$ cat src/rtl/snake_pkg.sv
// rtl/snake_pkg.sv - shared phase encoding, turn codes and delay width for the snake tick scheduler
package snake_pkg;

    localparam int DELAY_W = 5;

    typedef enum logic [1:0] {
        PH_PLAY  = 2'b00,
        PH_HOLD  = 2'b01,
        PH_CLEAR = 2'b10
    } phase_t;

    typedef enum logic [1:0] {
        TURN_NONE  = 2'b00,
        TURN_RIGHT = 2'b01,
        TURN_LEFT  = 2'b10
    } turn_t;

endpackage

$ cat src/rtl/snake_key_debounce.sv
// rtl/snake_key_debounce.sv - 2-flop key synchronizer, optional debounce (SNAKE_KEY_DEBOUNCE_EN), press edge
module snake_key_debounce #(
    parameter int DEB_CYCLES = 50000
) (
    input  logic clk,
    input  logic rst,
    input  logic key_raw,
    output logic press
);

    logic sync_a;
    logic sync_b;
    logic lvl;
    logic lvl_prev;

    if (DEB_CYCLES < 1) begin : g_bad_deb
        $error("DEB_CYCLES must be at least 1");
    end

    always_ff @(posedge clk or posedge rst) begin
        if (rst) begin
            sync_a <= 1'b1;
            sync_b <= 1'b1;
        end else begin
            sync_a <= key_raw;
            sync_b <= sync_a;
        end
    end

`ifdef SNAKE_KEY_DEBOUNCE_EN
    localparam int DW = (DEB_CYCLES > 1) ? $clog2(DEB_CYCLES) : 1;

    logic [DW-1:0] stable_cnt;
    logic          deb_lvl;

    // Counts consecutive samples that disagree with the accepted level.
    always_ff @(posedge clk or posedge rst) begin
        if (rst) begin
            deb_lvl    <= 1'b1;
            stable_cnt <= '0;
        end else if (sync_b == deb_lvl) begin
            stable_cnt <= '0;
        end else if (stable_cnt == DW'(DEB_CYCLES - 1)) begin
            deb_lvl    <= sync_b;
            stable_cnt <= '0;
        end else begin
            stable_cnt <= stable_cnt + 1'b1;
        end
    end

    assign lvl = deb_lvl;
`else
    assign lvl = sync_b;
`endif

    always_ff @(posedge clk or posedge rst) begin
        if (rst) begin
            lvl_prev <= 1'b1;
        end else begin
            lvl_prev <= lvl;
        end
    end

    assign press = lvl_prev & ~lvl;

endmodule

$ cat src/rtl/snake_tick_sched.sv
// rtl/snake_tick_sched.sv - snake move-tick scheduler: period counter, turn latch, PLAY/HOLD/CLEAR FSM (SNAKE_KEY_DEBOUNCE_EN)
module snake_tick_sched
    import snake_pkg::*;
#(
    parameter int CLK_PER_UNIT = 20000,
    parameter int DELAY_INIT   = 20,
    parameter int DELAY_MIN    = 10,
    parameter int MSG_TICKS    = 20,
    parameter int DEB_CYCLES   = 50000
) (
    input  logic               clockInp,
    input  logic               rst,
    input  logic [1:0]         KEY,
    input  logic               game_over,
    input  logic               level_up,
    output logic               move_tick,
    output logic [1:0]         turn,
    output logic [1:0]         phase,
    output logic               msg_clear,
    output logic [DELAY_W-1:0] delay_cur
);

    localparam int CNT_W = 24;
    localparam int HW    = $clog2(MSG_TICKS + 1);

    phase_t             state;
    phase_t             state_nxt;
    logic [CNT_W-1:0]   cnt;
    logic [CNT_W-1:0]   period;
    logic [DELAY_W-1:0] delay_r;
    logic [HW-1:0]      hold_cnt;
    turn_t              pend_turn;
    turn_t              press_code;
    logic               press_right;
    logic               press_left;
    logic               tick_evt;
    logic               play_evt;

    snake_key_debounce #(.DEB_CYCLES(DEB_CYCLES)) u_key_right (
        .clk     (clockInp),
        .rst     (rst),
        .key_raw (KEY[0]),
        .press   (press_right)
    );

    snake_key_debounce #(.DEB_CYCLES(DEB_CYCLES)) u_key_left (
        .clk     (clockInp),
        .rst     (rst),
        .key_raw (KEY[1]),
        .press   (press_left)
    );

    assign period     = CNT_W'(CLK_PER_UNIT) * CNT_W'(delay_r);
    assign tick_evt   = (cnt == period - 1'b1);
    assign play_evt   = (state == PH_PLAY) && (game_over || level_up);
    assign press_code = press_right ? TURN_RIGHT : (press_left ? TURN_LEFT : TURN_NONE);

    always_comb begin
        state_nxt = state;
        case (state)
            PH_PLAY:  if (game_over || level_up) state_nxt = PH_HOLD;
            PH_HOLD:  if (tick_evt && hold_cnt == HW'(MSG_TICKS - 1)) state_nxt = PH_CLEAR;
            PH_CLEAR: state_nxt = PH_PLAY;
            default:  state_nxt = PH_PLAY;
        endcase
    end

    always_ff @(posedge clockInp or posedge rst) begin
        if (rst) begin
            state     <= PH_PLAY;
            cnt       <= '0;
            delay_r   <= DELAY_W'(DELAY_INIT);
            hold_cnt  <= '0;
            pend_turn <= TURN_NONE;
        end else begin
            state <= state_nxt;

            // A delay change or a return to PLAY starts a fresh period.
            if (state == PH_CLEAR || play_evt || tick_evt) begin
                cnt <= '0;
            end else begin
                cnt <= cnt + 1'b1;
            end

            if (state == PH_PLAY && game_over) begin
                delay_r <= DELAY_W'(DELAY_INIT);
            end else if (state == PH_PLAY && level_up && delay_r > DELAY_W'(DELAY_MIN)) begin
                delay_r <= delay_r - 1'b1;
            end

            if (state != PH_HOLD) begin
                hold_cnt <= '0;
            end else if (tick_evt) begin
                hold_cnt <= hold_cnt + 1'b1;
            end

            // On a tick the latch empties and any press in that cycle opens the next window.
            if (state != PH_PLAY || play_evt) begin
                pend_turn <= TURN_NONE;
            end else if (tick_evt || pend_turn == TURN_NONE) begin
                pend_turn <= press_code;
            end
        end
    end

    assign move_tick = (state == PH_PLAY) && tick_evt;
    assign turn      = move_tick ? pend_turn : TURN_NONE;
    assign phase     = state;
    assign msg_clear = (state == PH_CLEAR);
    assign delay_cur = delay_r;

endmodule

$ cat config.mk
export PLATFORM = ihp-sg13g2
export DESIGN_NAME = snake_tick_sched
export DESIGN_NICKNAME = d
export VERILOG_FILES = /design/src/rtl/snake_pkg.sv /design/src/rtl/snake_key_debounce.sv /design/src/rtl/snake_tick_sched.sv
export SDC_FILE = /design/constraint.sdc
export NUM_CORES = 1
export LEC_CHECK = 0
export BUFFER_PORTS_ARGS = -buffer_cell sg13g2_buf_1
export CORE_MARGIN = 20
export CORE_UTILIZATION = 65
export DETAILED_ROUTE_END_ITERATION = 10
export HOLD_SLACK_MARGIN = 0.1
export PLACE_DENSITY = 0.82
export SYNTH_ARGS = -nofsm -noshare
export SYNTH_HDL_FRONTEND = slang
export SYNTH_SLANG_ARGS = --single-unit
$ cat constraint.sdc
create_clock -name clockInp -period 4.8 [get_ports clockInp]
set_input_delay 0.48 -clock clockInp [delete_from_list [all_inputs] [get_ports clockInp]]
set_output_delay 0.48 -clock clockInp [all_outputs]
set_load 0.03 [all_outputs]
==> impl_metrics.env, run 1 <==
export IMPL_yosys_warnings=1
export IMPL_hold_path_class="reg2reg"
export IMPL_wl_um=8830
export IMPL_netlist_instances=348
export IMPL_cts_hold_buffers=0
export IMPL_cts_buffers=9
export IMPL_wl_per_cell_um=22.9
export IMPL_place_gp_congestion=0.537
export IMPL_synthTopCellsByArea="dfrbpq_1 40%, xnor2_1 4.8%, xor2_1 4.5%, o21ai_1 4.5%, nor2_2 4.0%"
export IMPL_finalSetupViolations=0
export IMPL_required_ns=4.32
export IMPL_ys_seq_elements=44
export IMPL_rows=23
export IMPL_final_setup_tns_ns=0
export IMPL_whs_ns=0.196
export IMPL_multi_input_area_um2=2830
export IMPL_synth_nets=354
export IMPL_ir_drop_uv=1340
export IMPL_cpPeakStageDelay_ns=0.27
export IMPL_nFillCells=387
export IMPL_end_kind="output port"
export IMPL_crit_slowest_cell="nor4_2"
export IMPL_dp_hpwl_um=6870
export IMPL_metal2Wirelength_um=4730
export IMPL_r2r_slack_ns=2.10
export IMPL_drtIter0Drc=211
export IMPL_crit_path_cell_trace="buf_1 -> buf_1 -> nor2b_2 -> a21oi_1 -> o21ai_1 -> nand4_1 -> or4_1 -> nor4_2 -> and2_1 -> and2_1 -> buf_1"
export IMPL_clock_sinks=44
export IMPL_min_period_over_period_pct=58.9
export IMPL_ff2ff_path_depth=13
export IMPL_skew_ns=0.00988
export IMPL_crit_path_max_fanout=8
export IMPL_slew_violations=0
export IMPL_min_path_cells=0
export IMPL_antenna_found_initial=0
export IMPL_avgSynthCellArea_um2=15.6
export IMPL_cts_tree="done"
export IMPL_pwr_density_cell_nw_per_um2=159
export IMPL_syn_cell_area_um2=5430
export IMPL_grt_usage_pct=7.29
export IMPL_arrival_ns=2.35
export IMPL_wl_metal4_um=409
export IMPL_viasPerCell=6.28
export IMPL_io_buffers=16
export IMPL_yosys_area_top_type="dfrbpq_1"
export IMPL_cp_num_buf_inv=3
export IMPL_seq_area_um2=2160
export IMPL_cts_repair_resized=0
export IMPL_initial_core_util_pct=68.5
export IMPL_yosys_area_top_type_share_pct=39.7
export IMPL_drtPass1Iterations=4
export IMPL_clock_root_buffer="buf_4"
export IMPL_antenna_left=0
export IMPL_max_freq_ghz=0.354
export IMPL_clk_pin_slew_ns=0.05
export IMPL_worst_pin_slew_ns=0.382
export IMPL_fin_crit_ns=2.83
export IMPL_startpoint_type="flip-flop"
export IMPL_nets=390
export IMPL_leakagePower_nw=174
export IMPL_core_area_um2=7930
export IMPL_hold_viol=0
export IMPL_grt_ovfl_total=0
export IMPL_worstReg2RegStart="delay_cur[2]"
export IMPL_clock_latency_ns=0.23
export IMPL_timing_critical_path_mode_cell="buf_1"
export IMPL_cts_setup_buffers=0
export IMPL_hold_path_end="u_key_left.lvl"
export IMPL_die_area_um2=17300
export IMPL_die_h_um=131
export IMPL_clk_path_buf_depth=2
export IMPL_rsz0062_at_grt="no"
export IMPL_drv_fanout=0
export IMPL_route_metal3_wl_um=3690
export IMPL_relSlewSlack_pct=84.8
export IMPL_outcome="finished, final reports clean"
export IMPL_grt_max_degree=9
export IMPL_tap_cells=0
export IMPL_io_pin_count=17
export IMPL_route_vias_total=2425
export IMPL_cpLargestDelayFamily="simple AND/OR/NAND/NOR gates"
export IMPL_ctsHtreeMaxLevel=3
export IMPL_path_class="reg2out"
export IMPL_yosysSeqAreaShare_pct=39.7
export IMPL_die_w_um=131
export IMPL_grt_pass1_vias=2435
export IMPL_r2r_end="cnt[5]"
export IMPL_antennaDiodeCount=0
export IMPL_ys_types=35
export IMPL_drc_errors=0
export IMPL_drive_gt1_share_pct=9.33
export IMPL_maxCapViolCount=0
export IMPL_grt_pass1_wl_um=14500
export IMPL_area_growth_pct=2.37
export IMPL_worstHoldStart="u_key_left.sync_a"
==> cell families (layout without fill, tap and decap cells) <==
kind of cell	Yosys count	after routing	share of synthesized area, %
buffers and inverters	37	75	8.16
flip-flops	44	44	39.7
multiplexers	8	8	2.67
AND/OR/NAND/NOR	161	161	28.4
XOR/XNOR	35	35	9.36
AO/OA/AOI/OAI	63	63	11.7
==> final cells by class <==
cell class / instances / area share [%]
inverter: 19 / 1.93
sequential: 44 / 38.8
multi-input combinational: 267 / 50.9
clock buffer: 9 / 2.35
timing repair buffer: 43 / 5.62
clock inverter: 4 / 0.392
==> worst reg2reg max path, delay by kind of cell, from the launching register on <==
kind            cells  stage delay [ns]
compound gates      3             0.44
buf+inv             5             1.00
flops               1             0.24
simple gates        5             0.90
==> worst max path at each step <==
stage | endpoint | cells after the start | slack, ns | from
after floorplan | turn[0] | 9 | 2.57 | delay_cur[1]
after global placement | cnt[8] | 14 | 2.28 | delay_cur[1]
after detailed placement | cnt[5] | 13 | 2.15 | delay_cur[2]
after CTS | turn[1] | 11 | 1.96 | delay_cur[2]
after global routing | turn[1] | 11 | 1.77 | delay_cur[2]
final | turn[0] | 11 | 1.97 | delay_cur[2]
==> power by group <==
group	internal [mW]	total, mW	switching [mW]
Sequential	0.534	0.554	0.0200
Combinational	0.0751	0.178	0.103
Clock	0.0714	0.153	0.0818
==> sequential cells by signal, summed over array words and instances, names as in the netlist <==
register              count
cnt                      24
delay_cur                 5
hold_cnt                  5
pend_turn                 2
phase                     2
u_key_left.lvl            1
u_key_left.lvl_prev       1
u_key_left.sync_a         1
u_key_right.lvl           1
u_key_right.lvl_prev      1
u_key_right.sync_a        1
==> Yosys cell counts <==
master / n
dfrbpq_1: 44
o21ai_1: 27
nand2_1: 25
and2_1: 20
nor2_1: 20
nor2_2: 20
a21oi_1: 18
xnor2_1: 18
inv_1: 17
xor2_1: 17
nor2b_1: 14
nor3_1: 10
nand4_1: 9
a22oi_1: 8
mux2_1: 8
nand3_1: 8
a221oi_1: 7
and4_1: 6
buf_8: 6
buf_2: 5
nor4_1: 5
or2_1: 5
and3_1: 4
nand2b_1: 4
a21o_1: 3
buf_4: 3
nor2b_2: 3
buf_1: 2
buf_16: 2
inv_2: 2
nand3b_1: 2
or3_1: 2
or4_1: 2
nand2b_2: 1
nor4_2: 1
==> through the flow <==
stage	cell area, um2	setup slack, ns	std cells	util (%)	power [mW]
after floorplan	5430	2.57	348	-	0.710
final	5560	1.97	386	70.1	0.886
after global routing	5560	1.77	386	70.1	0.923
after CTS	5560	1.96	386	70.1	0.890
after global placement	5410	2.28	373	68.2	0.731
after detailed placement	5410	2.15	373	68.2	0.735
==> cell usage in the layout (no fill, tap or decap), types with 9 or more instances in the layout <==
cell / Yosys / layout
xnor2_1: 18 / 18
buf_4: 3 / 9
nor2b_1: 14 / 14
nor3_1: 10 / 10
nor2_1: 20 / 20
dfrbpq_1: 44 / 44
nor2_2: 20 / 20
a21oi_1: 18 / 18
and2_1: 20 / 20
inv_1: 17 / 21
o21ai_1: 27 / 27
nand4_1: 9 / 9
buf_1: 2 / 43
nand2_1: 25 / 25
xor2_1: 17 / 17
==> metal layers <==
metal	GRT usage [%]	vias up	share of wire [%]
Metal1	-	1297	-
Metal2	19.0	1068	54
Metal3	10.9	60	42
Metal4	0.380	0	4.6
Metal5	0	-	0
No activity file was read; power rests on OpenSTA's default activity.
==> run 2: changes to the inputs <==
- CORE_UTILIZATION: 65 -> 62
- PLACE_DENSITY: 0.82 -> 0.79
- clock period: 4.8 -> 2.8 ns (I/O delays scaled with it)
==> run 2 against run 1 <==
Net effect: critical path depth is the same; sequential share of layout area shrank 0.24 points; setup slack lost 1.8 ns; clock-buffer cell count is the same; power grew 71%; combinational power grew 74%; clock power grew 65%; routed wire length grew 0.10%; clock skew shrank 0.0029 ns; die area grew 3.4%; worst hold slack lost 0.034 ns; via count grew 2.2%; largest cell class unchanged; highest routed layer is now Metal5.
==> impl_metrics.env, run 2 (synthesized netlist as in run 1, its figures left out) <==
export IMPL_r2r_slack_ns=0.33
export IMPL_clock_latency_ns=0.22
export IMPL_r2r_end="cnt[5]"
export IMPL_outcome="finished, final reports clean"
export IMPL_clk_path_buf_depth=2
export IMPL_placed_cells=375
export IMPL_die_area_um2=17800
export IMPL_worst_pin_slew_ns=0.301
export IMPL_rsz0062_at_grt="no"
export IMPL_min_period_over_period_pct=92.4
export IMPL_grt_ovfl_total=0
export IMPL_grt_usage_pct=7.18
export IMPL_crit_path_max_fanout=8
export IMPL_required_ns=2.52
export IMPL_drv_fanout=0
export IMPL_grt_pass1_vias=2466
export IMPL_endpoint="turn[0]"
export IMPL_clock_root_buffer="buf_4"
export IMPL_leakagePower_nw=204
export IMPL_relSlewSlack_pct=88.0
export IMPL_rows=24
export IMPL_initial_core_util_pct=64.3
export IMPL_hold_path_class="in2reg"
export IMPL_cts_buffers=9
export IMPL_ir_drop_uv=2390
export IMPL_pwr_density_cell_nw_per_um2=271
export IMPL_min_path_cells=2
export IMPL_die_w_um=134
export IMPL_fin_crit_ns=2.59
export IMPL_top_register="cnt"
export IMPL_io_buffers=16
export IMPL_max_freq_ghz=0.386
export IMPL_viasPerCell=6.36
export IMPL_die_h_um=134
export IMPL_maxCapViolCount=0
export IMPL_drive_gt1_share_pct=10.0
export IMPL_path_class="reg2out"
export IMPL_slew_violations=0
export IMPL_layout_common_cells="44 x dfrbpq_1, 44 x buf_1, 27 x o21ai_1"
export IMPL_finalSetupViolations=0
export IMPL_whs_ns=0.162
export IMPL_hold_viol=0
export IMPL_skew_ns=0.00698
export IMPL_drtIter0Drc=209
export IMPL_end_kind="output port"
export IMPL_route_vias_total=2479
export IMPL_nFillCells=439
export IMPL_final_setup_tns_ns=0
export IMPL_drtPass1Iterations=4
export IMPL_wl_per_cell_um=22.7
export IMPL_worstReg2RegStart="delay_cur[2]"
export IMPL_ff2ff_path_depth=12
export IMPL_core_area_um2=8450
export IMPL_layout_cells_non_filler=390
export IMPL_wl_um=8830
export IMPL_clock_sinks=44
export IMPL_cts_repair_resized=0
export IMPL_ctsHtreeMaxLevel=3
export IMPL_antenna_left=0
export IMPL_place_gp_congestion=0.474
export IMPL_area_growth_pct=3.01
export IMPL_io_pin_count=17
export IMPL_antenna_found_initial=0
export IMPL_cp_startpoint="delay_cur[2]"
export IMPL_grt_max_degree=9
export IMPL_clk_pin_slew_ns=0.05
export IMPL_tap_cells=0
export IMPL_largest_reg_flops=24
export IMPL_dp_hpwl_um=6970
export IMPL_arrival_ns=2.31
export IMPL_drc_errors=0
export IMPL_startpoint_type="flip-flop"
export IMPL_nets=394
export IMPL_grt_pass1_wl_um=14700
export IMPL_antennaDiodeCount=0
export IMPL_cts_tree="done"
==> run 2: cell count changes in the layout (fill, tap and decap cells not counted) <==
cell   previous run  this run
buf_1            43        44
buf_2             0         3
==> run 2: power by group <==
| group | internal [mW] | switching [mW] |
|---|---|---|
| Clock | 0.122 | 0.131 |
| Combinational | 0.131 | 0.178 |
| Sequential | 0.916 | 0.0355 |
| Total | 1.17 | 0.344 |
==> run 2: critical path, cell delays in order (launching register included) <==
cell and delay, ns:
dfrbpq_1 0.26, buf_1 0.19, buf_1 0.21, inv_2 0.14
o21ai_1 0.14, a221oi_1 0.15, o21ai_1 0.15, nand4_1 0.18
nor4_2 0.25, and2_1 0.16, and2_1 0.10, buf_1 0.15
==> run 2: timing repair <==
item / in CTS / in global routing
hold buffers: 0 / 0
setup endpoints to repair: 0 / 2
setup buffers: 0 / 2
==> run 2: area by class of cell <==
class / count / area (um2) / area share, %
multi-input cells: 267 / 2830 / 50.6
flip-flops and latches: 44 / 2160 / 38.5
repair buffers: 47 / 347 / 6.20
clock buffers: 9 / 131 / 2.34
inverters: 19 / 107 / 1.91
clock inverters: 4 / 21.8 / 0.389
==> run 2: worst min path at each step <==
stage	startpoint	to	slack (ns)
5_1_grt	KEY[0]	u_key_right.sync_a	0.15
2_1_floorplan	u_key_left.sync_a	u_key_left.lvl	0.18
6_report	KEY[1]	u_key_left.sync_a	0.16
3_5_place_dp	u_key_left.sync_a	u_key_left.lvl	0.19
4_1_cts	KEY[1]	u_key_left.sync_a	0.15
3_3_place_gp	u_key_left.sync_a	u_key_left.lvl	0.18
==> run 2: metal layers <==
| layer | up-vias | part of all wire, % | GRT usage (%) | wire, um |
|---|---|---|---|---|
| Metal2 | 1083 | 53 | 19.1 | 4660 |
| Metal5 | - | 0.26 | 0 | 23 |
| Metal4 | 4 | 5.3 | 0.295 | 468 |
| Metal1 | 1307 | - | - | - |
| Metal3 | 85 | 42 | 10.5 | 3680 |
==> run 2: metrics by stage <==
stage               worst slack [ns]  power, mW  util, %  instance area [um2]
finish                         0.211       1.51     66.2                 5590
CTS                            0.122       1.52     66.0                 5580
global route                  0.0367       1.59     66.2                 5590
global placement               0.455       1.26     64.2                 5430
floorplan                      0.770       1.22        -                 5430
detailed placement             0.339       1.27     64.2                 5430
==> run 3: changes to the inputs <==
- CELL_PAD_IN_SITES_DETAIL_PLACEMENT: unset -> 1
- CELL_PAD_IN_SITES_GLOBAL_PLACEMENT: unset -> 1
- CORE_UTILIZATION: 62 -> 49
- PLACE_DENSITY: 0.79 -> 0.77
==> run 3 against run 2 <==
Net effect: global-route usage is 0.58 points lower; via count hardly changed; clock-buffer cell count stayed put; clock power is 6% higher; critical path depth stayed put; routed wire length is 14% higher; critical path type unchanged; highest routed layer is now Metal4.
==> impl_metrics.env, run 3 (synthesized netlist as in run 1, its figures left out) <==
export IMPL_placed_cells=371
export IMPL_pwr_density_cell_nw_per_um2=275
export IMPL_clk_path_buf_depth=2
export IMPL_clock_sinks=44
export IMPL_clk_pin_slew_ns=0.05
export IMPL_drv_fanout=0
export IMPL_antenna_left=0
export IMPL_cts_setup_buffers=0
export IMPL_worst_pin_slew_ns=0.294
export IMPL_io_pin_count=17
export IMPL_hold_viol=0
export IMPL_nets=388
export IMPL_ir_drop_uv=3380
export IMPL_grt_ovfl_total=0
export IMPL_grt_pass1_vias=2556
export IMPL_arrival_ns=2.28
export IMPL_drive_gt1_share_pct=10.2
export IMPL_antennaDiodeCount=0
export IMPL_die_w_um=145
export IMPL_antenna_found_initial=0
export IMPL_route_vias_total=2481
export IMPL_cts_tree="done"
export IMPL_maxCapViolCount=0
export IMPL_end_kind="output port"
export IMPL_outcome="finished, final reports clean"
export IMPL_relSlewSlack_pct=88.3
export IMPL_cts_repair_resized=0
export IMPL_nFillCells=731
export IMPL_required_ns=2.52
export IMPL_wl_per_cell_um=26.3
export IMPL_finalSetupViolations=0
export IMPL_crit_path_max_fanout=8
export IMPL_leakagePower_nw=308
export IMPL_core_area_um2=10700
export IMPL_cts_buffers=9
export IMPL_layout_common_cells="44 x dfrbpq_1, 38 x buf_1, 27 x o21ai_1"
export IMPL_dp_hpwl_um=7760
export IMPL_drc_errors=0
export IMPL_power_mw=1.53
export IMPL_min_period_over_period_pct=91.6
export IMPL_skew_ns=0.0110
export IMPL_top_register="cnt"
export IMPL_cts_hold_buffers=0
export IMPL_rsz0062_at_grt="no"
export IMPL_startpoint_type="flip-flop"
export IMPL_wl_um=10100
export IMPL_clock_root_buffer="buf_4"
export IMPL_layout_cells_non_filler=384
export IMPL_path_class="reg2out"
export IMPL_tap_cells=0
export IMPL_area_growth_pct=2.31
export IMPL_viasPerCell=6.46
export IMPL_rows=27
export IMPL_place_gp_congestion=0.510
export IMPL_die_h_um=145
export IMPL_io_buffers=16
export IMPL_worstReg2RegStart="delay_cur[2]"
export IMPL_grt_pass1_wl_um=16000
export IMPL_grt_max_degree=9
export IMPL_final_setup_tns_ns=0
export IMPL_ctsHtreeMaxLevel=3
export IMPL_hold_path_class="in2reg"
export IMPL_grt_usage_pct=6.60
export IMPL_clock_latency_ns=0.23
export IMPL_drtPass1Iterations=4
export IMPL_die_area_um2=21100
export IMPL_fin_crit_ns=2.56
export IMPL_cp_startpoint="delay_cur[2]"
export IMPL_largest_reg_flops=24
export IMPL_whs_ns=0.157
export IMPL_layout_commonest_cell="dfrbpq_1"
export IMPL_worstHoldStart="KEY[1]"
export IMPL_slew_violations=0
export IMPL_drtIter0Drc=157
export IMPL_initial_core_util_pct=50.8
export IMPL_max_freq_ghz=0.390
[run 3: cell count changes in the layout (fill, tap and decap cells not counted)]
cell,delta
buf_2,-1
buf_1,-6
buf_4,+1
[run 3: per-layer routing]
metal | up-vias | track usage, % | routed length, um
Metal1 | 1294 | - | -
Metal2 | 1154 | 18.0 | 5610
Metal3 | 33 | 9.45 | 4260
Metal4 | 0 | 0 | 227
Metal5 | - | 0 | 0
[run 3: power breakdown]
part           switching, mW  total, mW  internal (mW)
registers             0.0368      0.953          0.916
logic                  0.179      0.306          0.127
clock network          0.144      0.267          0.122
total                  0.360       1.53           1.17
[run 3: final cells by class]
class / count / area (um2) / area share, %
multi-input combinational: 267 / 2830 / 51.0
timing repair buffer: 41 / 308 / 5.55
clock inverter: 4 / 21.8 / 0.392
clock buffer: 9 / 131 / 2.35
sequential: 44 / 2160 / 38.8
inverter: 19 / 107 / 1.93
[run 3: final timing paths]
kind | endpoint | slack [ns] | depth (start not counted)
max | turn[0] | 0.24 | 11
min | u_key_left.sync_a | 0.16 | 2
max reg2reg | cnt[9] | 0.41 | 12
min reg2reg | u_key_left.lvl | 0.20 | 0
max in group asynchronous | phase[0] | 1.93 | 4
min in group asynchronous | cnt[2] | 0.34 | 2
[run 3: worst max-delay path, stage by stage, from the launching register on]
cell      delay, ns
dfrbpq_1       0.26
buf_1          0.20
buf_4          0.17
xnor2_1        0.18
nand2_1        0.10
o21ai_1        0.07
a221oi_1       0.13
or4_1          0.26
nor4_2         0.27
and2_1         0.17
and2_1         0.09
buf_1          0.15
[run 3: per-stage QoR]
stage / worst slack [ns] / cell area [um2] / util [%]
after floorplan: 0.770 / 5430 / -
after global placement: 0.603 / 5400 / 50.6
after detailed placement: 0.479 / 5400 / 50.6
after CTS: 0.227 / 5550 / 52.0
after global routing: 0.0441 / 5550 / 52.0
final: 0.236 / 5550 / 52.0
